Note: the PDK is modified. The flow below ran on ASAP7 with modified .lib files, in which the cells' delays, pin capacitances and power were randomly rescaled. The results are therefore not those of the original ASAP7. The other PDK files (.lef, .gds, wire RC) are unchanged.

[config.mk]
export PLATFORM = asap7
export DESIGN_NAME = rice_residual_assembler
export DESIGN_NICKNAME = d
export VERILOG_FILES = /design/src/rtl/rice_residual_assembler.sv
export SDC_FILE = /design/constraint.sdc
export NUM_CORES = 1
export LEC_CHECK = 0
export BC_NLDM_LIB_FILES = /design/modified/asap7sc7p5t_AO_RVT_FF_nldm_211120.lib /design/modified/asap7sc7p5t_INVBUF_RVT_FF_nldm_220122.lib /design/modified/asap7sc7p5t_OA_RVT_FF_nldm_211120.lib /design/modified/asap7sc7p5t_SIMPLE_RVT_FF_nldm_211120.lib /design/modified/asap7sc7p5t_SEQ_RVT_FF_nldm_220123.lib
export BUFFER_PORTS_ARGS = -buffer_cell BUFx3_ASAP7_75t_R
export CAP_MARGIN = 20
export CORE_MARGIN = 2.5
export CORE_UTILIZATION = 55
export CORNER = BC
export CTS_BUF_LIST = BUFx8_ASAP7_75t_R
export DETAILED_ROUTE_END_ITERATION = 6
export PLACE_DENSITY = 0.8
export SLEW_MARGIN = 20
export SYNTH_ARGS = -nofsm -noshare
export SYNTH_HDL_FRONTEND = slang
export SYNTH_SLANG_ARGS = --single-unit
[constraint.sdc]
# times in ps, capacitances in fF
create_clock -name iClk -period 650 [get_ports iClk]
set_input_delay 130 -clock iClk [delete_from_list [all_inputs] [get_ports iClk]]
set_output_delay 130 -clock iClk [all_outputs]
set_load 5 [all_outputs]
[src/rtl/rice_residual_assembler.sv]
// ============================================================================
// Module   : rice_residual_assembler
// Purpose  : Rebuilds Rice-coded values into signed residuals, tracks partitions
//            and buffers results for the LPC restore stage.
// Revision : 1.0 - initial release
// ============================================================================
`default_nettype none

module rice_residual_assembler #(
  parameter int DATA_W     = 16,
  parameter int FIFO_DEPTH = 4
) (
  input  logic              iClk,
  input  logic              iRst_n,
  input  logic              iStart,
  input  logic [15:0]       iBlockSize,
  input  logic [3:0]        iPartOrder,
  input  logic [5:0]        iPredOrder,
  input  logic [3:0]        iRiceParam,
  input  logic              iParamValid,
  output logic              oDecEn,
  input  logic              iDecDone,
  input  logic [DATA_W-1:0] iMSB,
  input  logic [DATA_W-1:0] iLSB,
  output logic [DATA_W-1:0] oResidual,
  output logic              oValid,
  input  logic              iReady,
  output logic [15:0]       oPartIdx,
  output logic              oPartDone,
  output logic              oBlockDone,
  output logic              oBusy,
  output logic              oOverflow
);

  localparam int AW = $clog2(FIFO_DEPTH);
  localparam logic [AW:0] C_FULL_CNT = (AW+1)'(FIFO_DEPTH);
  localparam logic [AW:0] C_EN_LIMIT = (AW+1)'(FIFO_DEPTH - 2);

  localparam logic [1:0] S_IDLE  = 2'd0;
  localparam logic [1:0] S_PARAM = 2'd1;
  localparam logic [1:0] S_RUN   = 2'd2;
  localparam logic [1:0] S_DRAIN = 2'd3;

  logic [1:0]        state_q, state_d;
  logic [15:0]       part_len_q, part_len_d;
  logic [3:0]        pord_q, pord_d;
  logic [5:0]        pred_q, pred_d;
  logic [15:0]       part_idx_q, part_idx_d;
  logic [3:0]        k_q, k_d;
  logic [15:0]       cnt_q, cnt_d;

  logic [DATA_W-1:0] mem_q [FIFO_DEPTH];
  logic [AW-1:0]     wr_q, rd_q;
  logic [AW:0]       fcnt_q;
  logic              ovf_q;

  logic [15:0]       w_last_idx;
  logic              w_is_last;
  logic [15:0]       w_first_len;
  logic [15:0]       w_load_cnt;
  logic [DATA_W-1:0] w_mask, w_u, w_res;
  logic              w_push_req, w_push, w_pop, w_full;

  assign w_last_idx  = (16'd1 << pord_q) - 16'd1;
  assign w_is_last   = (part_idx_q == w_last_idx);
  // Partition 0 carries the warm-up samples, which are not Rice coded.
  assign w_first_len = (part_len_q > {10'd0, pred_q}) ? (part_len_q - {10'd0, pred_q}) : 16'd0;
  assign w_load_cnt  = (part_idx_q == 16'd0) ? w_first_len : part_len_q;

  assign w_mask = (DATA_W'(1) << k_q) - DATA_W'(1);
  assign w_u    = (iMSB << k_q) | (iLSB & w_mask);
  assign w_res  = (w_u >> 1) ^ {DATA_W{w_u[0]}};

  assign oValid     = (fcnt_q != '0);
  assign w_full     = (fcnt_q == C_FULL_CNT);
  assign w_pop      = oValid & iReady;
  assign w_push_req = (state_q == S_RUN) & iDecDone;
  // A full FIFO still takes a push when the head leaves in the same cycle.
  assign w_push     = w_push_req & (~w_full | w_pop);

  assign oDecEn     = (state_q == S_RUN) && (fcnt_q <= C_EN_LIMIT);
  assign oResidual  = oValid ? mem_q[rd_q] : '0;
  assign oPartIdx   = part_idx_q;
  assign oBusy      = (state_q != S_IDLE);
  assign oOverflow  = ovf_q;
  assign oBlockDone = (state_q == S_DRAIN) && (fcnt_q == '0);
  assign oPartDone  = ((state_q == S_PARAM) && iParamValid && (w_load_cnt == 16'd0)) ||
                      ((state_q == S_RUN) && iDecDone && (cnt_q == 16'd1));

  always_comb begin
    state_d    = state_q;
    part_len_d = part_len_q;
    pord_d     = pord_q;
    pred_d     = pred_q;
    part_idx_d = part_idx_q;
    k_d        = k_q;
    cnt_d      = cnt_q;
    case (state_q)
      S_IDLE: begin
        if (iStart) begin
          pord_d     = iPartOrder;
          pred_d     = iPredOrder;
          part_len_d = iBlockSize >> iPartOrder;
          part_idx_d = 16'd0;
          state_d    = S_PARAM;
        end
      end
      S_PARAM: begin
        if (iParamValid) begin
          k_d   = iRiceParam;
          cnt_d = w_load_cnt;
          if (w_load_cnt != 16'd0) begin
            state_d = S_RUN;
          end else if (w_is_last) begin
            state_d = S_DRAIN;
          end else begin
            part_idx_d = part_idx_q + 16'd1;
          end
        end
      end
      S_RUN: begin
        if (iDecDone) begin
          cnt_d = cnt_q - 16'd1;
          if (cnt_q == 16'd1) begin
            if (w_is_last) begin
              state_d = S_DRAIN;
            end else begin
              part_idx_d = part_idx_q + 16'd1;
              state_d    = S_PARAM;
            end
          end
        end
      end
      default: begin
        if (fcnt_q == '0) state_d = S_IDLE;
      end
    endcase
  end

  always_ff @(posedge iClk or negedge iRst_n) begin
    if (!iRst_n) begin
      state_q    <= S_IDLE;
      part_len_q <= 16'd0;
      pord_q     <= 4'd0;
      pred_q     <= 6'd0;
      part_idx_q <= 16'd0;
      k_q        <= 4'd0;
      cnt_q      <= 16'd0;
    end else begin
      state_q    <= state_d;
      part_len_q <= part_len_d;
      pord_q     <= pord_d;
      pred_q     <= pred_d;
      part_idx_q <= part_idx_d;
      k_q        <= k_d;
      cnt_q      <= cnt_d;
    end
  end

  always_ff @(posedge iClk or negedge iRst_n) begin
    if (!iRst_n) begin
      wr_q   <= '0;
      rd_q   <= '0;
      fcnt_q <= '0;
      ovf_q  <= 1'b0;
    end else begin
      if (w_push) wr_q <= wr_q + AW'(1);
      if (w_pop)  rd_q <= rd_q + AW'(1);
      if (w_push && !w_pop)      fcnt_q <= fcnt_q + (AW+1)'(1);
      else if (!w_push && w_pop) fcnt_q <= fcnt_q - (AW+1)'(1);
      if (w_push_req && w_full && !w_pop) ovf_q <= 1'b1;
    end
  end

  always_ff @(posedge iClk) begin
    if (w_push) mem_q[wr_q] <= w_res;
  end

endmodule

`default_nettype wire
[asap7_excerpts/config.mk]
# Excerpt of asap7/config.mk
# A value set with ?= is a default, which the design's own settings replace.
export DONT_USE_CELLS          = *x1p*_ASAP7* *xp*_ASAP7*
export DONT_USE_CELLS          += SDF* ICG*
export IO_PLACER_H             ?= M4
export IO_PLACER_V             ?= M5
export PLACE_DENSITY ?= 0.60
export MIN_ROUTING_LAYER       ?= M2
export MIN_CLK_ROUTING_LAYER   ?= M4
export MAX_ROUTING_LAYER       ?= M7
[asap7_excerpts/tech.lef]
# Excerpt of asap7/lef/asap7_tech_1x_201209.lef
LAYER M2
  TYPE ROUTING ;
  DIRECTION HORIZONTAL ;
  WIDTH 0.018 ;
  PITCH 0.045 0.036 ;
END M2
LAYER M3
  TYPE ROUTING ;
  DIRECTION VERTICAL ;
  PITCH 0.036 ;
  WIDTH 0.018 ;
END M3
LAYER M4
  TYPE ROUTING ;
  DIRECTION HORIZONTAL ;
  PITCH 0.048 ;
  WIDTH 0.024 ;
END M4
LAYER M5
  TYPE ROUTING ;
  DIRECTION VERTICAL ;
  PITCH 0.048 ;
  WIDTH 0.024 ;
END M5
LAYER M6
  TYPE ROUTING ;
  DIRECTION HORIZONTAL ;
  PITCH 0.064 ;
  WIDTH 0.032 ;
END M6
LAYER M7
  TYPE ROUTING ;
  DIRECTION VERTICAL ;
  PITCH 0.064 ;
  WIDTH 0.032 ;
  TYPE ROUTING ;
  DIRECTION VERTICAL ;
END M7
# Excerpt of asap7/lef/asap7sc7p5t_28_R_1x_220121a.lef
SITE asap7sc7p5t
  CLASS CORE ;
  SIZE 0.054 BY 0.270 ;
END asap7sc7p5t
[asap7_excerpts/setRC.tcl]
# Excerpt of asap7/setRC.tcl
# Resistance in kohm and capacitance in fF, per um of wire. Final timing uses extracted values instead.
set_layer_rc -layer M2 -resistance 4.62311E-02 -capacitance 1.84542E-01
set_layer_rc -layer M3 -resistance 3.63251E-02 -capacitance 1.53955E-01
set_layer_rc -layer M4 -resistance 2.03083E-02 -capacitance 1.89434E-01
set_layer_rc -layer M5 -resistance 1.93005E-02 -capacitance 1.71593E-01
set_layer_rc -layer M6 -resistance 1.18619E-02 -capacitance 1.76146E-01
set_layer_rc -layer M7 -resistance 1.25311E-02 -capacitance 1.47030E-01
set_wire_rc -signal -resistance 3.23151E-02 -capacitance 1.73323E-01
set_wire_rc -clock -resistance 5.13971E-02 -capacitance 1.44549E-01
[asap7_excerpts/modified/cells.lib]
/* modified .lib: these are not the original PDK's values */
/* Excerpt of the modified library that the flow read. It holds, for a selection of cell families,
   the type with the most total area after synthesis of run 1. Some cells of the worst setup path
   after synthesis of run 1 are included. Delay tables are given for some arcs of that path, cut to
   the rows and columns near its slews and loads. Of an arc's conditions, only those that set its
   delay on the path are kept. Further tables are examples, with their first few index points only.
   Units and nominal conditions, the same in each file, are given once. Everything else is left out.
   */
/* /design/modified/asap7sc7p5t_AO_RVT_FF_nldm_211120.lib (modified) */
library (asap7sc7p5t_AO_RVT_FF_nldm_211120) {
  delay_model : table_lookup;
  capacitive_load_unit (1,ff);
  leakage_power_unit : "1pW";
  time_unit : "1ps";
  voltage_unit : "1V";
  nom_voltage : 0.77;
  lu_table_template (delay_template_7x7_x1) {
    variable_1 : input_net_transition;
    variable_2 : total_output_net_capacitance;
  }
  cell (AO21x1_ASAP7_75t_R) {
    area : 0.08748;
    leakage_power () {
      value : 48.3889;
    }
    pin (Y) {
      direction : output;
      function : "(A1 * A2) + (B)";
      max_capacitance : 46.08;
    }
    pin (A1) {
      direction : input;
      capacitance : 0.533207;
    }
    pin (A2) {
      direction : input;
      capacitance : 0.545389;
    }
    pin (B) {
      direction : input;
      capacitance : 0.545638;
    }
  }
  cell (AO32x1_ASAP7_75t_R) {
    area : 0.11664;
    pin (Y) {
      direction : output;
      function : "(A1 * A2 * A3) + (B1 * B2)";
      max_capacitance : 46.08;
      timing () {
        related_pin : "B2";
        timing_sense : positive_unate;
        timing_type : combinational;
        when : "(A1 * A2 * !A3 * B1)";
        cell_fall (delay_template_7x7_x1) {
          index_1 ("10, 20, 40");
          index_2 ("0.72, 1.44");
          values ( \
            "33.5466, 37.2768", \
            "38.2569, 41.9566", \
            "47.0581, 50.7525" \
          );
        }
      }
    }
    pin (A1) {
      direction : input;
      capacitance : 0.478102;
    }
    pin (A2) {
      direction : input;
      capacitance : 0.403974;
    }
    pin (A3) {
      direction : input;
      capacitance : 0.445005;
    }
    pin (B1) {
      direction : input;
      capacitance : 0.417882;
    }
    pin (B2) {
      direction : input;
      capacitance : 0.381057;
    }
  }
}
/* /design/modified/asap7sc7p5t_INVBUF_RVT_FF_nldm_220122.lib (modified) */
library (asap7sc7p5t_INVBUF_RVT_FF_nldm_211120) {
  lu_table_template (delay_template_7x7_x1) {
    variable_1 : input_net_transition;
    variable_2 : total_output_net_capacitance;
  }
  cell (BUFx2_ASAP7_75t_R) {
    area : 0.0729;
    leakage_power () {
      value : 50.4476;
    }
    pin (Y) {
      direction : output;
      function : "A";
      max_capacitance : 92.16;
    }
    pin (A) {
      direction : input;
      capacitance : 0.623205;
    }
  }
  cell (BUFx6f_ASAP7_75t_R) {
    area : 0.1458;
    pin (Y) {
      direction : output;
      function : "A";
      max_capacitance : 184.32;
      timing () {
        related_pin : "A";
        timing_sense : positive_unate;
        timing_type : combinational;
        cell_fall (delay_template_7x7_x1) {
          index_1 ("10, 20");
          index_2 ("5.76, 11.52");
          values ( \
            "26.0723, 30.8763", \
            "31.4674, 36.1833" \
          );
        }
      }
    }
    pin (A) {
      direction : input;
      capacitance : 1.43981;
    }
  }
  cell (INVx1_ASAP7_75t_R) {
    area : 0.04374;
    leakage_power () {
      value : 14.3511;
    }
    pin (Y) {
      direction : output;
      function : "!A";
      max_capacitance : 46.08;
      timing () {
        related_pin : "A";
        timing_sense : negative_unate;
        timing_type : combinational;
        cell_rise (delay_template_7x7_x1) {
          index_1 ("5, 10, 20");
          index_2 ("0.72, 1.44, 2.88");
          values ( \
            "5.19954, 7.1766, 11.048", \
            "6.6792, 8.86013, 12.7141", \
            "8.7732, 11.6701, 16.235" \
          );
        }
      }
    }
    pin (A) {
      direction : input;
      capacitance : 0.587996;
    }
  }
}
/* /design/modified/asap7sc7p5t_OA_RVT_FF_nldm_211120.lib (modified) */
library (asap7sc7p5t_OA_RVT_FF_nldm_211120) {
  lu_table_template (delay_template_7x7_x1) {
    variable_1 : input_net_transition;
    variable_2 : total_output_net_capacitance;
  }
  power_lut_template (power_template_7x7_x1) {
    variable_1 : input_transition_time;
    variable_2 : total_output_net_capacitance;
  }
  cell (OA211x2_ASAP7_75t_R) {
    area : 0.11664;
    pin (Y) {
      direction : output;
      function : "(A1 * B * C) + (A2 * B * C)";
      max_capacitance : 92.16;
      timing () {
        related_pin : "A2";
        timing_sense : positive_unate;
        timing_type : combinational;
        cell_fall (delay_template_7x7_x1) {
          index_1 ("20, 40, 80, 160");
          index_2 ("1.44, 2.88, 5.76, 11.52");
          values ( \
            "42.8529, 47.339, 54.5869, 67.0114", \
            "51.9302, 56.3796, 63.6652, 76.2003", \
            "65.4813, 70.2034, 77.8522, 90.5999", \
            "85.0792, 90.2374, 98.3824, 111.488" \
          );
        }
      }
    }
    pin (A1) {
      direction : input;
      capacitance : 0.497873;
    }
    pin (A2) {
      direction : input;
      capacitance : 0.524785;
    }
    pin (B) {
      direction : input;
      capacitance : 0.402056;
    }
    pin (C) {
      direction : input;
      capacitance : 0.41148;
    }
  }
  cell (OA21x2_ASAP7_75t_R) {
    area : 0.10206;
    leakage_power () {
      value : 88.7947;
    }
    pin (Y) {
      direction : output;
      function : "(A1 * B) + (A2 * B)";
      max_capacitance : 92.16;
      internal_power () {
        related_pin : "B";
        when : "(!A1 * A2)";
        rise_power (power_template_7x7_x1) {
          index_1 ("5, 10, 20");
          index_2 ("1.44, 2.88, 5.76");
          values ( \
            "0.168036, 0.175812, 0.184478", \
            "0.16347, 0.17073, 0.179856", \
            "0.159789, 0.164985, 0.168185" \
          );
        }
      }
    }
    pin (A1) {
      direction : input;
      capacitance : 0.568888;
    }
    pin (A2) {
      direction : input;
      capacitance : 0.596611;
    }
    pin (B) {
      direction : input;
      capacitance : 0.585415;
    }
  }
  cell (OA22x2_ASAP7_75t_R) {
    area : 0.1458;
    pin (Y) {
      direction : output;
      function : "(A1 * B1) + (A1 * B2) + (A2 * B1) + (A2 * B2)";
      max_capacitance : 92.16;
      timing () {
        related_pin : "B1";
        timing_sense : positive_unate;
        timing_type : combinational;
        when : "(A1 * A2 * !B2)";
        cell_fall (delay_template_7x7_x1) {
          index_1 ("20, 40");
          index_2 ("1.44, 2.88");
          values ( \
            "36.0268, 40.0436", \
            "42.4324, 46.5554" \
          );
        }
      }
    }
    pin (A1) {
      direction : input;
      capacitance : 0.561949;
    }
    pin (A2) {
      direction : input;
      capacitance : 0.597624;
    }
    pin (B1) {
      direction : input;
      capacitance : 0.518147;
    }
    pin (B2) {
      direction : input;
      capacitance : 0.56875;
    }
  }
}
/* /design/modified/asap7sc7p5t_SIMPLE_RVT_FF_nldm_211120.lib (modified) */
library (asap7sc7p5t_SIMPLE_RVT_FF_nldm_250407) {
  lu_table_template (delay_template_7x7) {
    variable_1 : input_net_transition;
    variable_2 : total_output_net_capacitance;
  }
  power_lut_template (power_template_7x7) {
    variable_1 : input_transition_time;
    variable_2 : total_output_net_capacitance;
  }
  cell (AND2x2_ASAP7_75t_R) {
    area : 0.08748;
    cell_leakage_power : 34.728;
    leakage_power () {
      value : 34.728;
    }
    pin (Y) {
      direction : output;
      function : "(A * B)";
      max_capacitance : 92.16;
    }
    pin (A) {
      direction : input;
      capacitance : 0.520285;
    }
    pin (B) {
      direction : input;
      capacitance : 0.53085;
    }
  }
  cell (AND4x1_ASAP7_75t_R) {
    area : 0.10206;
    pin (Y) {
      direction : output;
      function : "(A * B * C * D)";
      max_capacitance : 46.08;
      timing () {
        related_pin : "B";
        timing_sense : positive_unate;
        timing_type : combinational;
        cell_fall (delay_template_7x7) {
          index_1 ("5, 10, 20");
          index_2 ("1.44, 2.88, 5.76");
          values ( \
            "18.7256, 23.8033, 33.5724", \
            "21.1567, 26.2536, 36.0335", \
            "25.1779, 30.3272, 40.1287" \
          );
        }
      }
    }
    pin (A) {
      direction : input;
      capacitance : 0.604983;
    }
    pin (B) {
      direction : input;
      capacitance : 0.56475;
    }
    pin (C) {
      direction : input;
      capacitance : 0.563142;
    }
    pin (D) {
      direction : input;
      capacitance : 0.579652;
    }
  }
  cell (MAJx2_ASAP7_75t_R) {
    area : 0.13122;
    cell_leakage_power : 62.22;
    leakage_power () {
      value : 62.22;
    }
    pin (Y) {
      direction : output;
      function : "(A * B) + (A * C) + (B * C)";
      max_capacitance : 92.16;
      timing () {
        related_pin : "A";
        timing_sense : positive_unate;
        timing_type : combinational;
        cell_rise (delay_template_7x7) {
          index_1 ("5, 10, 20");
          index_2 ("1.44, 2.88, 5.76");
          values ( \
            "15.4061, 17.7897, 21.8672", \
            "16.7451, 19.125, 23.1926", \
            "19.3938, 21.7666, 25.8247" \
          );
        }
      }
    }
    pin (A) {
      direction : input;
      capacitance : 0.785506;
    }
    pin (B) {
      direction : input;
      capacitance : 1.48833;
    }
    pin (C) {
      direction : input;
      capacitance : 1.2817;
    }
  }
  cell (NAND2x1_ASAP7_75t_R) {
    area : 0.08748;
    cell_leakage_power : 27.0184;
    leakage_power () {
      value : 27.0184;
    }
    pin (Y) {
      direction : output;
      function : "(!A) + (!B)";
      max_capacitance : 46.08;
      timing () {
        related_pin : "A";
        timing_sense : negative_unate;
        timing_type : combinational;
        cell_rise (delay_template_7x7) {
          index_1 ("5, 10");
          index_2 ("0.72, 1.44, 2.88");
          values ( \
            "8.22024, 10.3426, 14.4683", \
            "9.95762, 12.0927, 16.2464" \
          );
        }
      }
      internal_power () {
        related_pin : "B";
        rise_power (power_template_7x7) {
          index_1 ("5, 10");
          index_2 ("0.72, 1.44");
          values ( \
            "0.227913, 0.249183", \
            "0.20787, 0.226324" \
          );
        }
      }
    }
    pin (A) {
      direction : input;
      capacitance : 1.25162;
    }
    pin (B) {
      direction : input;
      capacitance : 1.25344;
    }
  }
  cell (NOR2x1_ASAP7_75t_R) {
    area : 0.08748;
    cell_leakage_power : 28.4412;
    leakage_power () {
      value : 28.4412;
    }
    pin (Y) {
      direction : output;
      function : "(!A * !B)";
      max_capacitance : 46.08;
      timing () {
        related_pin : "A";
        timing_sense : negative_unate;
        timing_type : combinational;
        cell_rise (delay_template_7x7) {
          index_1 ("5, 10, 20");
          index_2 ("0.72, 1.44");
          values ( \
            "10.7772, 13.7777", \
            "12.713, 15.8093", \
            "15.2069, 18.8986" \
          );
        }
      }
    }
    pin (A) {
      direction : input;
      capacitance : 1.22017;
    }
    pin (B) {
      direction : input;
      capacitance : 1.23669;
    }
  }
  cell (OR3x1_ASAP7_75t_R) {
    area : 0.08748;
    cell_leakage_power : 25.4823;
    leakage_power () {
      value : 25.4823;
    }
    pin (Y) {
      direction : output;
      function : "(A) + (B) + (C)";
      max_capacitance : 46.08;
      timing () {
        related_pin : "B";
        timing_sense : positive_unate;
        timing_type : combinational;
        cell_fall (delay_template_7x7) {
          index_1 ("10, 20");
          index_2 ("0.72, 1.44");
          values ( \
            "20.6803, 23.2893", \
            "22.9243, 25.5311" \
          );
        }
      }
    }
    pin (A) {
      direction : input;
      capacitance : 0.568715;
    }
    pin (B) {
      direction : input;
      capacitance : 0.533473;
    }
    pin (C) {
      direction : input;
      capacitance : 0.562253;
    }
  }
  cell (TIEHIx1_ASAP7_75t_R) {
    area : 0.04374;
    cell_leakage_power : 0.441071;
    leakage_power () {
      value : 0.441071;
    }
    pin (H) {
      direction : output;
      function : "1";
    }
  }
  cell (XNOR2x2_ASAP7_75t_R) {
    area : 0.16038;
    cell_leakage_power : 54.0277;
    leakage_power () {
      value : 54.0277;
    }
    pin (Y) {
      direction : output;
      function : "(A * B) + (!A * !B)";
      max_capacitance : 92.16;
      timing () {
        related_pin : "A";
        timing_sense : non_unate;
        timing_type : combinational;
        cell_rise (delay_template_7x7) {
          index_1 ("5, 10");
          index_2 ("1.44, 2.88, 5.76");
          values ( \
            "35.4574, 39.3346, 46.2957", \
            "37.4331, 41.3196, 48.2736" \
          );
        }
      }
    }
    pin (A) {
      direction : input;
      capacitance : 1.40691;
    }
    pin (B) {
      direction : input;
      capacitance : 1.31864;
    }
  }
}
/* /design/modified/asap7sc7p5t_SEQ_RVT_FF_nldm_220123.lib (modified) */
library (asap7sc7p5t_SEQ_RVT_FF_nldm_220123) {
  lu_table_template (delay_template_7x7) {
    variable_1 : input_net_transition;
    variable_2 : total_output_net_capacitance;
  }
  power_lut_template (passive_power_template_7x1) {
    variable_1 : input_transition_time;
  }
  cell (DFFASRHQNx1_ASAP7_75t_R) {
    area : 0.37908;
    leakage_power () {
      value : 125.843;
    }
    pin (QN) {
      direction : output;
      function : "IQN";
      max_capacitance : 46.08;
      timing () {
        related_pin : "CLK";
        timing_sense : non_unate;
        timing_type : rising_edge;
        cell_fall (delay_template_7x7) {
          index_1 ("5, 10");
          index_2 ("5.76, 11.52");
          values ( \
            "54.1343, 69.0487", \
            "55.6079, 70.5217" \
          );
        }
      }
    }
    pin (CLK) {
      direction : input;
      capacitance : 0.603782;
      internal_power () {
        when : "(!D * !RESETN * !SETN * !QN)";
        rise_power (passive_power_template_7x1) {
          index_1 ("5, 10");
          values ( \
            "0.404745, 0.398889" \
          );
        }
      }
    }
    pin (D) {
      direction : input;
      capacitance : 0.748115;
    }
    pin (RESETN) {
      direction : input;
      capacitance : 0.963491;
    }
    pin (SETN) {
      direction : input;
      capacitance : 1.39735;
    }
    ff (IQN,IQNN) {
      clear : "!SETN";
      clocked_on : "CLK";
      next_state : "!D";
      preset : "!RESETN";
    }
  }
}
Results with the modified .lib:
Use of the excerpt's cells after synthesis of run 1
Instances and area
  DFFASRHQNx1: count 72, area 27.294 um2
  OA21x2: count 142, area 14.493 um2
  NAND2x1: count 152, area 13.297 um2
  AO21x1: count 114, area 9.973 um2
  OA211x2: count 75, area 8.748 um2
  BUFx2: count 81, area 5.905 um2
  INVx1: count 133, area 5.817 um2
  XNOR2x2: count 34, area 5.453 um2
  AND2x2: count 51, area 4.461 um2
  NOR2x1: count 37, area 3.237 um2
  AND4x1: count 31, area 3.164 um2
  OR3x1: count 31, area 2.712 um2
  AO32x1: count 7, area 0.816 um2
  BUFx6f: count 4, area 0.583 um2
  OA22x2: count 3, area 0.437 um2
  MAJx2: count 3, area 0.394 um2
  TIEHIx1: count 1, area 0.044 um2
  types not in the excerpt (31): count 256, area 42.472 um2
  all cells: count 1227, area 149.299 um2

Slew, load and delay along the worst setup path after synthesis of run 1
Ideal clock, no wire load.
Start of the path
  kind: register to output
  launch clock arrival: 0.0 ps
Arc by arc
  DFFASRHQNx1: timing arc CLK -> QN, transitions rise -> fall, input transition 0.0 ps, load capacitance 7.01 fF, arc delay 55.9 ps
  OA211x2: timing arc A2 -> Y, transitions fall -> fall, input transition 44.3 ps, load capacitance 3.01 fF, arc delay 58.2 ps
  OA22x2: timing arc B1 -> Y, transitions fall -> fall, input transition 24.5 ps, load capacitance 2.76 fF, arc delay 41.2 ps
  OA21x2: timing arc A1 -> Y, transitions fall -> fall, input transition 19.5 ps, load capacitance 4.24 fF, arc delay 39.5 ps
  OA211x2: timing arc A2 -> Y, transitions fall -> fall, input transition 24.2 ps, load capacitance 1.44 fF, arc delay 44.7 ps
  BUFx6f: timing arc A -> Y, transitions fall -> fall, input transition 18.2 ps, load capacitance 7.87 fF, arc delay 32.2 ps
  OR3x1: timing arc B -> Y, transitions fall -> fall, input transition 18.0 ps, load capacitance 0.40 fF, arc delay 21.3 ps
  OA211x2: timing arc B -> Y, transitions fall -> fall, input transition 7.7 ps, load capacitance 1.67 fF, arc delay 43.3 ps
  AND5x1: timing arc B -> Y, transitions fall -> fall, input transition 19.1 ps, load capacitance 0.56 fF, arc delay 27.3 ps
  AND4x1: timing arc B -> Y, transitions fall -> fall, input transition 9.0 ps, load capacitance 1.45 fF, arc delay 20.7 ps
  AO32x1: timing arc B2 -> Y, transitions fall -> fall, input transition 14.4 ps, load capacitance 0.62 fF, arc delay 35.1 ps
  BUFx2: timing arc A -> Y, transitions fall -> fall, input transition 12.6 ps, load capacitance 5.00 fF, arc delay 36.3 ps
End of the path
  data arrival time: 455.7 ps
  data required time: 520.0 ps
  path slack: 64.3 ps

Results with the modified .lib:
==> out/metrics.yaml, run 1 <==
clocking:
  clockRootBuffer: "BUFx8"
  clock_latency_ps: 94
  clk_pin_slew_worst_paths_ps: 28
  clock_sinks: 136
  clockBufferDepth: 2
  hold_buffers: 0
  cts_buffers: 17
  cts_tree: "built"
  ctsHtreeMaxLevel: 4
timing:
  worst_pin_slew_ps: 242
  tns_ps: -32.4
  period_minus_slack_ps: 682
  slew_headroom_pct: 24.5
  max_freq_ghz: 1.47
  fin_skew_ps: 7.44
  hold_viol: 0
  post-route-period-util_pct: 105
  rsz0062_at_grt: "true"
  setup_slack_ps: -32.4
  slew_violations: 0
  finalSetupViolations: 1
pwr:
  leakage_nw: 63.9
  p_total_mw: 1.54
  vdd_drop_max_mv: 9.70
  p_per_area_nw_per_um2: 9020
placement:
  dp_hpwl_um: 2290
  io_buffers: 104
  gp_congestion: 0.565
floorplan:
  fp.dieH_um: 21.5
  die_x_um: 21.5
  initial_core_util_pct: 56.1
  die_area_um2: 461
  io_pins: 106
  row_count: 60
  core_area_um2: 266
synth:
  ys.flop_type: "DFFASRHQNx1"
  yosysTopAreaCellShare_pct: 18.3
  syn-instance-count: 1227
  ys_warn_count: 1
  ys_seq_elements: 136
  avgSynthCellArea_um2: 0.122
  ys_async_sr_fraction_pct: 52.9
  synth_cell_type_count: 48
  yosys-top-cells-area: "DFFASRHQNx1 18%, DFFHQNx1 13%, OA21x2 9.7%, NAND2x1 8.9%, AO21x1 6.7%"
  syn_area_um2: 149
  yosysTopAreaCell: "DFFASRHQNx1"
  seq_area_frac_synth_pct: 30.8
routing:
  routed_wl_um: 3250
  ant_nets: 0
  dr.pass1.iters: 4
  m3_length_um: 1610
  drc: 0
  wl_per_cell_um: 2.15
  via_count: 11700
  m2_length_um: 1170
  first_iter_violations: 348
  vias_per_cell: 7.69
  wl_m4_um: 317
setup_path:
  regToRegSetupSlack_ps: 110
  arrival_ps: 552
  worstPathRequired_ps: 520
  crit_path_end: "oPartDone"
  cp_max_fo: 4
  worstSetupPathType: "flop to output port"
  r2r_cells: 12
  cp-startpoint: "part_len_q[3]"
  worstSetupStartpointType: "flop"
  r2r-start: "pred_q[5]"
  r2r-end: "oPartIdx[8]"
  critPathCaptureType: "output port"
worst_hold_path:
  min_path_type: "flop to flop"
global_routing:
  first_global_vias: 10200
  grt_max_degree: 46
  grt_usage_pct: 8.24
  grt_pass1_wl_um: 5080
  grt-ovfl-total: 0
cells_and_area:
  diodes: 0
  fin_nets: 1452
  fillers: 1384
  drive_above_1_share_pct: 38.5
  area_delta_synth_final_pct: 14.0
run_status:
  outcome: "complete, but fails checks"
  violations: "negative setup slack"
run:
  maxCapViolCount: 0
[worst min-delay path by stage]
stage | endpoint | slack (ps) | depth (start not counted) | start
finish | cnt_q[9] | 44 | 1 | cnt_q[9]
global route | cnt_q[9] | 46 | 1 | cnt_q[9]
CTS | cnt_q[9] | 44 | 1 | cnt_q[9]
detailed placement | cnt_q[9] | 44 | 1 | cnt_q[9]
global placement | cnt_q[9] | 43 | 1 | cnt_q[9]
floorplan | oOverflow | 39 | 1 | oOverflow
[final cells by class]
type / instances / area, um^2 / share of cell area [%]
multi-input cells: 868 / 90.5 / 53.2
well taps: 120 / 3.50 / 2.06
clock buffers: 17 / 2.97 / 1.75
inverters: 134 / 5.90 / 3.47
clock inverters: 15 / 4.32 / 2.53
repair buffers: 154 / 13.9 / 8.19
flip-flops and latches: 136 / 46.0 / 27.0
tie cells: 72 / 3.15 / 1.85
[metrics by stage]
step	utilization [%]	setup WS, ps	area [um^2]	hold slack (ps)	std cells
5_1_grt	64.0	-45.8	170	45.5	1516
6_report	64.0	-32.4	170	43.8	1516
3_3_place_gp	59.8	37.4	159	43.5	1443
4_1_cts	63.7	-32.1	169	43.9	1509
2_1_floorplan	-	64.3	152	38.6	1298
3_5_place_dp	59.8	34.2	159	44.0	1443
[critical path, stage by stage (launching register included)]
cell and delay (ps):
DFFASRHQNx1 61, BUFx6f 35, OA31x2 31, OA31x2 35
OA31x2 39, XNOR2x2 51, AND4x1 23, AOI21x1 23
AND5x1 46, AND4x1 38, AO32x1 36, BUFx3 36
[state kept, by name, summed over array words and instances, names as in the netlist]
signal and flops:
cnt_q 16, fcnt_q 3, k_q 4, mem_q 64, oOverflow 1, oPartIdx 16
part_len_q 16, pord_q 4, pred_q 6, rd_q 2, state_q 2, wr_q 2
[synth_stat cells, types with 7 or more instances]
library cell	n
OAI22x1	32
AO21x1	114
AOI22x1	12
OR3x1	31
AND3x1	38
OR4x1	8
AND4x1	31
OA21x2	142
AOI21x1	15
BUFx2	81
AND2x2	51
NOR2x1	37
OAI21x1	24
DFFASRHQNx1	72
XNOR2x2	34
XOR2x2	8
OR2x2	19
AO32x1	7
NAND2x1	152
INVx1	133
DFFHQNx1	64
OA211x2	75
[report_power, final]
group | switching [mW] | total (mW) | internal, mW
Combinational | 0.292 | 0.577 | 0.285
Sequential | 0.0967 | 0.632 | 0.536
Clock | 0.189 | 0.326 | 0.137
[kinds of logic after synthesis]
| logic type | synth area share [%] |
|---|---|
| xor gates and xnor gates | 4.63 |
| AOI/OAI and AO/OA | 32.5 |
| DFF | 30.8 |
| other | 0.0293 |
| buffers and inverters | 8.58 |
| adders and majority gates | 0.400 |
| and+or+nand+nor | 23.1 |
[cell usage in the layout (no fill, tap or decap), drive strengths merged, types with 51 or more instances in the layout]
cell type,netlist,routed
DFFHQN,64,64
AND2,51,51
DFFASRHQN,72,72
TIEHI,1,72
BUF,88,171
OA21,142,142
NAND2,153,153
AO21,114,114
OA211,75,75
INV,134,139
[metal layers]
layer | up-vias | track usage [%] | share of wire, %
M2 | 6282 | 18.8 | 36
M4 | 117 | 1.96 | 9.7
M5 | 2 | 2.68 | 4.8
M1 | 4483 | - | -
M3 | 776 | 16.6 | 50
M7 | - | 0 | 0
M6 | 0 | 0 | 0
[timing repair]
| action | CTS | global route |
|---|---|---|
| setup buffers | 34 | 5 |
| endpoints found under the setup margin | 1 | 1 |
| pin swaps | 11 | 9 |
| resized for setup | 4 | 2 |
No activity file was read; power rests on OpenSTA's default activity.
==> inputs of run 2 (changes only) <==
==> constraint.sdc (replaced) <==
# times in ps, capacitances in fF
create_clock -name iClk -period 690 [get_ports iClk]
set_input_delay 138 -clock iClk [delete_from_list [all_inputs] [get_ports iClk]]
set_output_delay 138 -clock iClk [all_outputs]
set_load 0.5 [all_outputs]
Results with the modified .lib:
==> out/metrics.yaml, run 2 (synthesis results as in run 1) <==
pwr:
  p_sw_mw: 0.481  # -17%
  comb_power_share_pct: 35.5  # -2.1 points
  power_frac_seq_pct: 42.3  # +1.1 points
  p_per_area_nw_per_um2: 8130  # -9.9%
  p_sw_share_pct: 34.8  # -2.8 points
  p_total_mw: 1.38  # -9.9%
  leakage_nw: 63.5  # -0.68%
  vdd_drop_max_mv: 6.43  # -34%
  pwr-share-clk_pct: 22.3  # +1.1 points
  p_int_mw: 0.902  # -5.8%
timing:
  holdWs_ps: 42.9  # -0.931 ps
  period_minus_slack_ps: 689
  slew_violations: 0  # unchanged
  post-route-period-util_pct: 99.8
  fin_skew_ps: 7.91  # +0.475 ps
  finalSetupViolations: 0  # -1
  max_freq_ghz: 1.45
  slew_headroom_pct: 24.5  # +0.079 points
  worst_pin_slew_ps: 241  # -0.252 ps
  hold_viol: 0  # unchanged
  rsz0062_at_grt: "true"
worst_hold_path:
  min_path_type: "primary input to async pin"
floorplan:
  row_count: 60  # unchanged
  die_x_um: 21.5  # unchanged
  core_area_um2: 266  # unchanged
  fp.dieH_um: 21.5  # unchanged
  initial_core_util_pct: 56.1  # unchanged
  die_area_um2: 461  # unchanged
  io_pins: 106  # unchanged
placement:
  dp_hpwl_um: 2310  # +0.60%
  gp_congestion: 0.565  # about the same
  placed_area_um2: 158  # -0.31%
  io_buffers: 104  # unchanged
  placed_cells: 1438  # -0.35%
global_routing:
  grt_max_degree: 67  # +46%
  grt_pass1_wl_um: 5070  # about the same
  first_global_vias: 10300  # +0.86%
  grt_usage_pct: 8.21  # -0.033 points
  grt-ovfl-total: 0  # unchanged
cells_and_area:
  area_delta_synth_final_pct: 14.0  # about the same
  fin_cells: 1508  # -0.53%
  final_area_um2: 170  # about the same
  utilization_pct: 64.0  # about the same
  mostFrequentLayoutCell: "NAND2x1"
  diodes: 0  # unchanged
  drive_above_1_share_pct: 38.1  # -0.43 points
  mostFrequentLayoutCells: "152 x NAND2x1, 142 x OA21x2, 139 x BUFx3, 132 x INVx1, 114 x AO21x1"
  top_register: "mem_q"
  fin_nets: 1444  # -0.55%
  largest_reg_flops: 64  # unchanged
routing:
  dr.pass1.iters: 4  # unchanged
  m3_length_um: 1640  # +1.7%
  first_iter_violations: 387  # +11%
  via_count: 11700  # +0.13%
  wl_per_cell_um: 2.15  # about the same
  drc: 0  # unchanged
  routed_wl_um: 3240  # -0.55%
  m2_length_um: 1170  # +0.60%
  ant_nets: 0  # unchanged
  wl_m4_um: 281  # -11%
  vias_per_cell: 7.74  # +0.66%
clocking:
  clockBufferDepth: 2  # unchanged
  clockRootBuffer: "BUFx8"
  clock_sinks: 136  # unchanged
  hold_buffers: 0  # unchanged
  cts_buffers: 17  # unchanged
  cts_tree: "built"
  clock_latency_ps: 94  # about the same
  ctsHtreeMaxLevel: 4  # unchanged
  clk_pin_slew_worst_paths_ps: 28  # about the same
setup_path:
  r2r-end: "oPartIdx[14]"
  worstSetupPathType: "flop to output port"
  cp_max_fo: 8  # +4
  arrival_ps: 551  # -2 ps
  regToRegSetupSlack_ps: 115  # +5 ps
  worstSetupStartpointType: "flop"
  r2r_cells: 11  # -1
  r2r-start: "part_len_q[3]"
  critPathCaptureType: "output port"
  worstPathRequired_ps: 552  # +32 ps
run_status:
  outcome: "completed"
run:
  maxCapViolCount: 0  # unchanged
==> run 2: changes by cell type in the layout (fill, tap and decap cells not counted), sizes merged <==
cell / change
INV: -2
CKINVDC: +2
BUF: -8
==> run 2: critical path, stage by stage (launching register included) <==
cell and delay (ps):
DFFASRHQNx1 56, AND4x1 44, AND4x2 56, AND4x1 35, OA211x2 35, XNOR2x2 45
OA21x2 28, NOR2x1 19, AND4x1 34, AND4x1 39, AO32x1 36, BUFx3 28
==> run 2: worst max-delay path by stage <==
stage,cells after the start,end,from
2_1_floorplan,11,oPartDone,part_len_q[1]
3_3_place_gp,10,oPartDone,oPartIdx[10]
3_5_place_dp,10,oPartDone,oPartIdx[10]
4_1_cts,11,oPartDone,part_len_q[3]
5_1_grt,11,oPartDone,part_len_q[3]
6_report,11,oPartDone,oPartIdx[11]
==> run 2: layout make-up <==
type | count | area (um^2)
clock buffers | 17 | 2.97
clock inverters | 15 | 4.67
fillers | 1364 | 95.8
inverters | 134 | 5.89
multi-input cells | 868 | 90.5
flip-flops and latches | 136 | 46.0
well taps | 120 | 3.50
tie cells | 72 | 3.15
repair buffers | 146 | 13.5
==> run 2: stage by stage <==
stage          TNS (ps)  setup WS (ps)
6_report              0           1.41
5_1_grt           -11.0          -11.0
4_1_cts               0          0.154
3_5_place_dp          0           76.4
3_3_place_gp          0           78.2
2_1_floorplan         0            107
==> run 2: power by group through the flow <==
| stage | Combinational (mW) | Sequential (mW) | Clock, mW |
|---|---|---|---|
| global placement | 0.485 | 0.596 | 0 |
| CTS | 0.492 | 0.585 | 0.308 |
| detailed placement | 0.490 | 0.598 | 0 |
| finish | 0.491 | 0.585 | 0.308 |
| global route | 0.519 | 0.590 | 0.319 |
| floorplan | 0.398 | 0.585 | 0 |
==> run 2: what timing repair did <==
action,4_1_cts,5_1_grt
resized for setup,3,0
pin swaps,6,2
setup buffers,27,7
setup endpoints to repair,1,1
==> run 2: layer usage <==
metal / GRT usage (%) / part of all wire (%) / up-vias
M6: 0 / 0 / 0
M3: 17.0 / 51 / 667
M1: - / - / 4467
M4: 1.91 / 8.7 / 111
M5: 2.38 / 4.4 / 0
M7: 0 / 0 / -
M2: 18.5 / 36 / 6430
==> inputs of run 3 (changes only) <==
--- a/config.mk
+++ b/config.mk
@@ -5,6 +5,7 @@
 export SDC_FILE = /design/constraint.sdc
 export NUM_CORES = 1
 export LEC_CHECK = 0
+export ABC_AREA = 1
 export BC_NLDM_LIB_FILES = /design/modified/asap7sc7p5t_AO_RVT_FF_nldm_211120.lib /design/modified/asap7sc7p5t_INVBUF_RVT_FF_nldm_220122.lib /design/modified/asap7sc7p5t_OA_RVT_FF_nldm_211120.lib /design/modified/asap7sc7p5t_SIMPLE_RVT_FF_nldm_211120.lib /design/modified/asap7sc7p5t_SEQ_RVT_FF_nldm_220123.lib
 export BUFFER_PORTS_ARGS = -buffer_cell BUFx3_ASAP7_75t_R
 export CAP_MARGIN = 20
Results with the modified .lib:
==> out/metrics.yaml, run 3 <==
run_status:
  outcome: "completed"
timing:
  period_minus_slack_ps: 617  # -71.6 ps
  slew_violations: 0  # unchanged
  finalSetupViolations: 0  # unchanged
  max_freq_ghz: 1.62  # +12%
  rsz0062_at_grt: "false"
  slew_headroom_pct: 32.0  # +7.5 points
  fin_skew_ps: 8.61  # +0.693 ps
  post-route-period-util_pct: 89.4  # -10 points
  hold_viol: 0  # unchanged
  worst_pin_slew_ps: 218  # -23.9 ps
  holdWs_ps: 40.2  # -2.70 ps
  tns_ps: 0  # unchanged
clocking:
  clock_latency_ps: 95  # about the same
  clockBufferDepth: 2  # unchanged
  cts_tree: "built"
  cts_buffers: 17  # unchanged
  clk_pin_slew_worst_paths_ps: 27  # about the same
  cts_resized: 0  # -3
  clock_sinks: 136  # unchanged
  ctsHtreeMaxLevel: 4  # unchanged
  hold_buffers: 0  # unchanged
  clockRootBuffer: "BUFx8"
  postCtsSetupBuffers: 0  # -100%
setup_path:
  cp-startpoint: "part_len_q[1]"
  worstSetupStartpointType: "flop"
  worstSetupPathType: "flop to output port"
  critPathCaptureType: "output port"
  critPathTopFamily: "simple AND/OR/NAND/NOR gates"
  r2r-start: "oPartIdx[0]"
  worstPathRequired_ps: 552  # about the same
  cp_slowest_cell: "DFFASRHQNx1"
  cp_max_fo: 15  # +7
  arrival_ps: 479  # -72 ps
  crit_buf_inv: 3  # +2
  cp_cell_sequence: "INVx1 -> NAND2x1 -> NAND2x1 -> NAND3x1 -> NAND2x1 -> NAND2x2 -> NAND2x1 -> NAND2x2 -> NAND3x2 -> INVx1 -> OA21x2 -> NAND2x1 -> OR5x1 -> NAND2x1 -> BUFx3"
  cp_common_cell: "NAND2x1"
  slowest_delay_ps: 59  # +3 ps
cells_and_area:
  largest_reg_flops: 64  # unchanged
  mostFrequentLayoutCells: "265 x NAND2x1, 189 x INVx1, 179 x AO21x1, 112 x BUFx3, 89 x OA21x2"
  area_delta_synth_final_pct: 12.4
  ff_latch_area_um2: 46.0  # unchanged
  diodes: 0  # unchanged
  mostFrequentLayoutCell: "NAND2x1"
  multi_input_area_um2: 92.7  # +2.4%
  fillers: 1445  # +5.9%
  fin_nets: 1519  # +5.2%
  top_register: "mem_q"
  drive_above_1_share_pct: 24.5  # -14 points
global_routing:
  grt_usage_pct: 7.95  # -0.26 points
  first_global_vias: 10200  # -1.5%
  m3_usage_pct: 15.4  # -1.6 points
  grt_max_degree: 46  # -31%
  m4_usage_pct: 2.64  # +0.73 points
  grt-ovfl-total: 0  # unchanged
  grt_pass1_wl_um: 5020  # -1.0%
  grt.busiest_layer: "M2"
  use_m2_pct: 18.5  # -0.033 points
synth:
  synthTopCellsByCount: "265 x NAND2x1, 189 x INVx1, 179 x AO21x1, 89 x OA21x2, 72 x DFFASRHQNx1"
  syn-instance-count: 1313  # +7.0%
  avgSynthCellArea_um2: 0.117  # -4.2%
  ys_async_sr_fraction_pct: 52.9  # unchanged
  ys.flop_type: "DFFASRHQNx1"
  seq_area_frac_synth_pct: 30.0  # -0.76 points
  ys_warn_count: 1  # unchanged
  yosysTopAreaCellShare_pct: 17.8  # -0.45 points
  ys_seq_elements: 136  # unchanged
  synth_cell_type_count: 39  # -19%
  syn_area_um2: 153  # +2.5%
  synth.most_common_cell: "NAND2x1"
  yosysTopAreaCell: "DFFASRHQNx1"
  yosys-top-cells-area: "DFFASRHQNx1 18%, NAND2x1 15%, DFFHQNx1 12%, AO21x1 10%, OA21x2 5.9%"
placement:
  io_buffers: 104  # unchanged
  dp_hpwl_um: 2400  # +3.8%
  gp_congestion: 0.571  # +1.2%
pwr:
  pwr-share-clk_pct: 11.4  # -11 points
  comb_power_share_pct: 60.8  # +25 points
  power_frac_seq_pct: 27.8  # -14 points
  p_sw_share_pct: 47.5  # +13 points
  p_sw_mw: 1.27  # +160%
  p_int_mw: 1.40  # +56%
  p_per_area_nw_per_um2: 15500  # +91%
  vdd_drop_max_mv: 7.15  # +11%
  leakage_nw: 50.4  # -21%
floorplan:
  core_area_um2: 274  # +3.0%
  die_area_um2: 470  # +1.9%
  io_pins: 106  # unchanged
  row_count: 61  # +1.7%
  die_x_um: 21.7  # +0.96%
  initial_core_util_pct: 55.9  # -0.26 points
  fp.dieH_um: 21.7  # +0.96%
routing:
  routed_wl_um: 3130  # -3.3%
  dr.pass1.iters: 4  # unchanged
  via_count: 11400  # -2.7%
  drc: 0  # unchanged
  vias_per_cell: 7.17  # -7.4%
  ant_nets: 0  # unchanged
  wl_per_cell_um: 1.97  # -8.0%
  first_iter_violations: 195  # -50%
worst_hold_path:
  min_path_type: "flop to flop"
  hp-start: "oOverflow"
run:
  maxCapViolCount: 0  # unchanged
## run 3: kinds of logic after synthesis
kind of cell	Yosys count	synth area share, %
XOR/XNOR	41	4.30
other	1	0.0286
buffers and inverters	268	9.42
AO/OA/AOI/OAI	385	25.6
AND/OR/NAND/NOR	479	30.3
adder cells (fa/ha/maj)	3	0.305
flip-flops	136	30.0
## run 3: layout make-up
class	instances	area share [%]
clock buffers	17	1.73
clock inverters	15	2.80
inverters	203	5.28
multi-input cells	908	53.9
flip-flops and latches	136	26.7
well taps	122	2.07
tie cells	72	1.83
repair buffers	112	5.70
## run 3: final timing paths
path	endpoint	slack, ps	depth (start not counted)
worst max register to register	oPartIdx[10]	132	13
worst min register to register	oOverflow	40	1
worst max-delay path	oPartDone	73	15
min in group asynchronous	cnt_q[4]	90	1
max in group asynchronous	oPartIdx[1]	454	2
worst min-delay path	oOverflow	40	1
## run 3: worst reg2reg max path, stage by stage (launching register included)
cell	delay [ps]
DFFASRHQNx1	60
NAND2x1	23
OR4x1	26
NOR2x2	66
NAND3x2	74
INVx1	31
AOI21x1	31
NOR2x1	22
NAND2x1	20
OR4x1	20
NAND2x2	38
NAND2x2	92
NAND2x2	30
NAND2x2	12
## run 3: routing by layer
metal / vias to the layer above / wire length (um)
M1: 4505 / -
M2: 6060 / 1160
M3: 706 / 1470
M4: 93 / 396
M5: 0 / 106
M6: 0 / 0
M7: - / 0
## run 3: per-stage QoR
step                power [mW]  utilization, %  cells  area, um^2  worst slack [ps]
finish                    2.67            62.8   1585         172              73.0
global route              2.78            62.8   1585         172              51.4
CTS                       2.68            62.8   1585         172              68.4
detailed placement        2.37            59.9   1553         164               153
global placement          2.36            59.9   1553         164               155
floorplan                 2.19               -   1384         156               208
## run 3: power groups by stage
stage                     combinational (mW)  clock [mW]  sequential (mW)
final                                   1.63       0.305            0.743
after detailed placement                1.62           0            0.755
after floorplan                         1.49           0            0.698
after global placement                  1.61           0            0.753
after CTS                               1.63       0.307            0.743
after global routing                    1.70       0.318            0.754
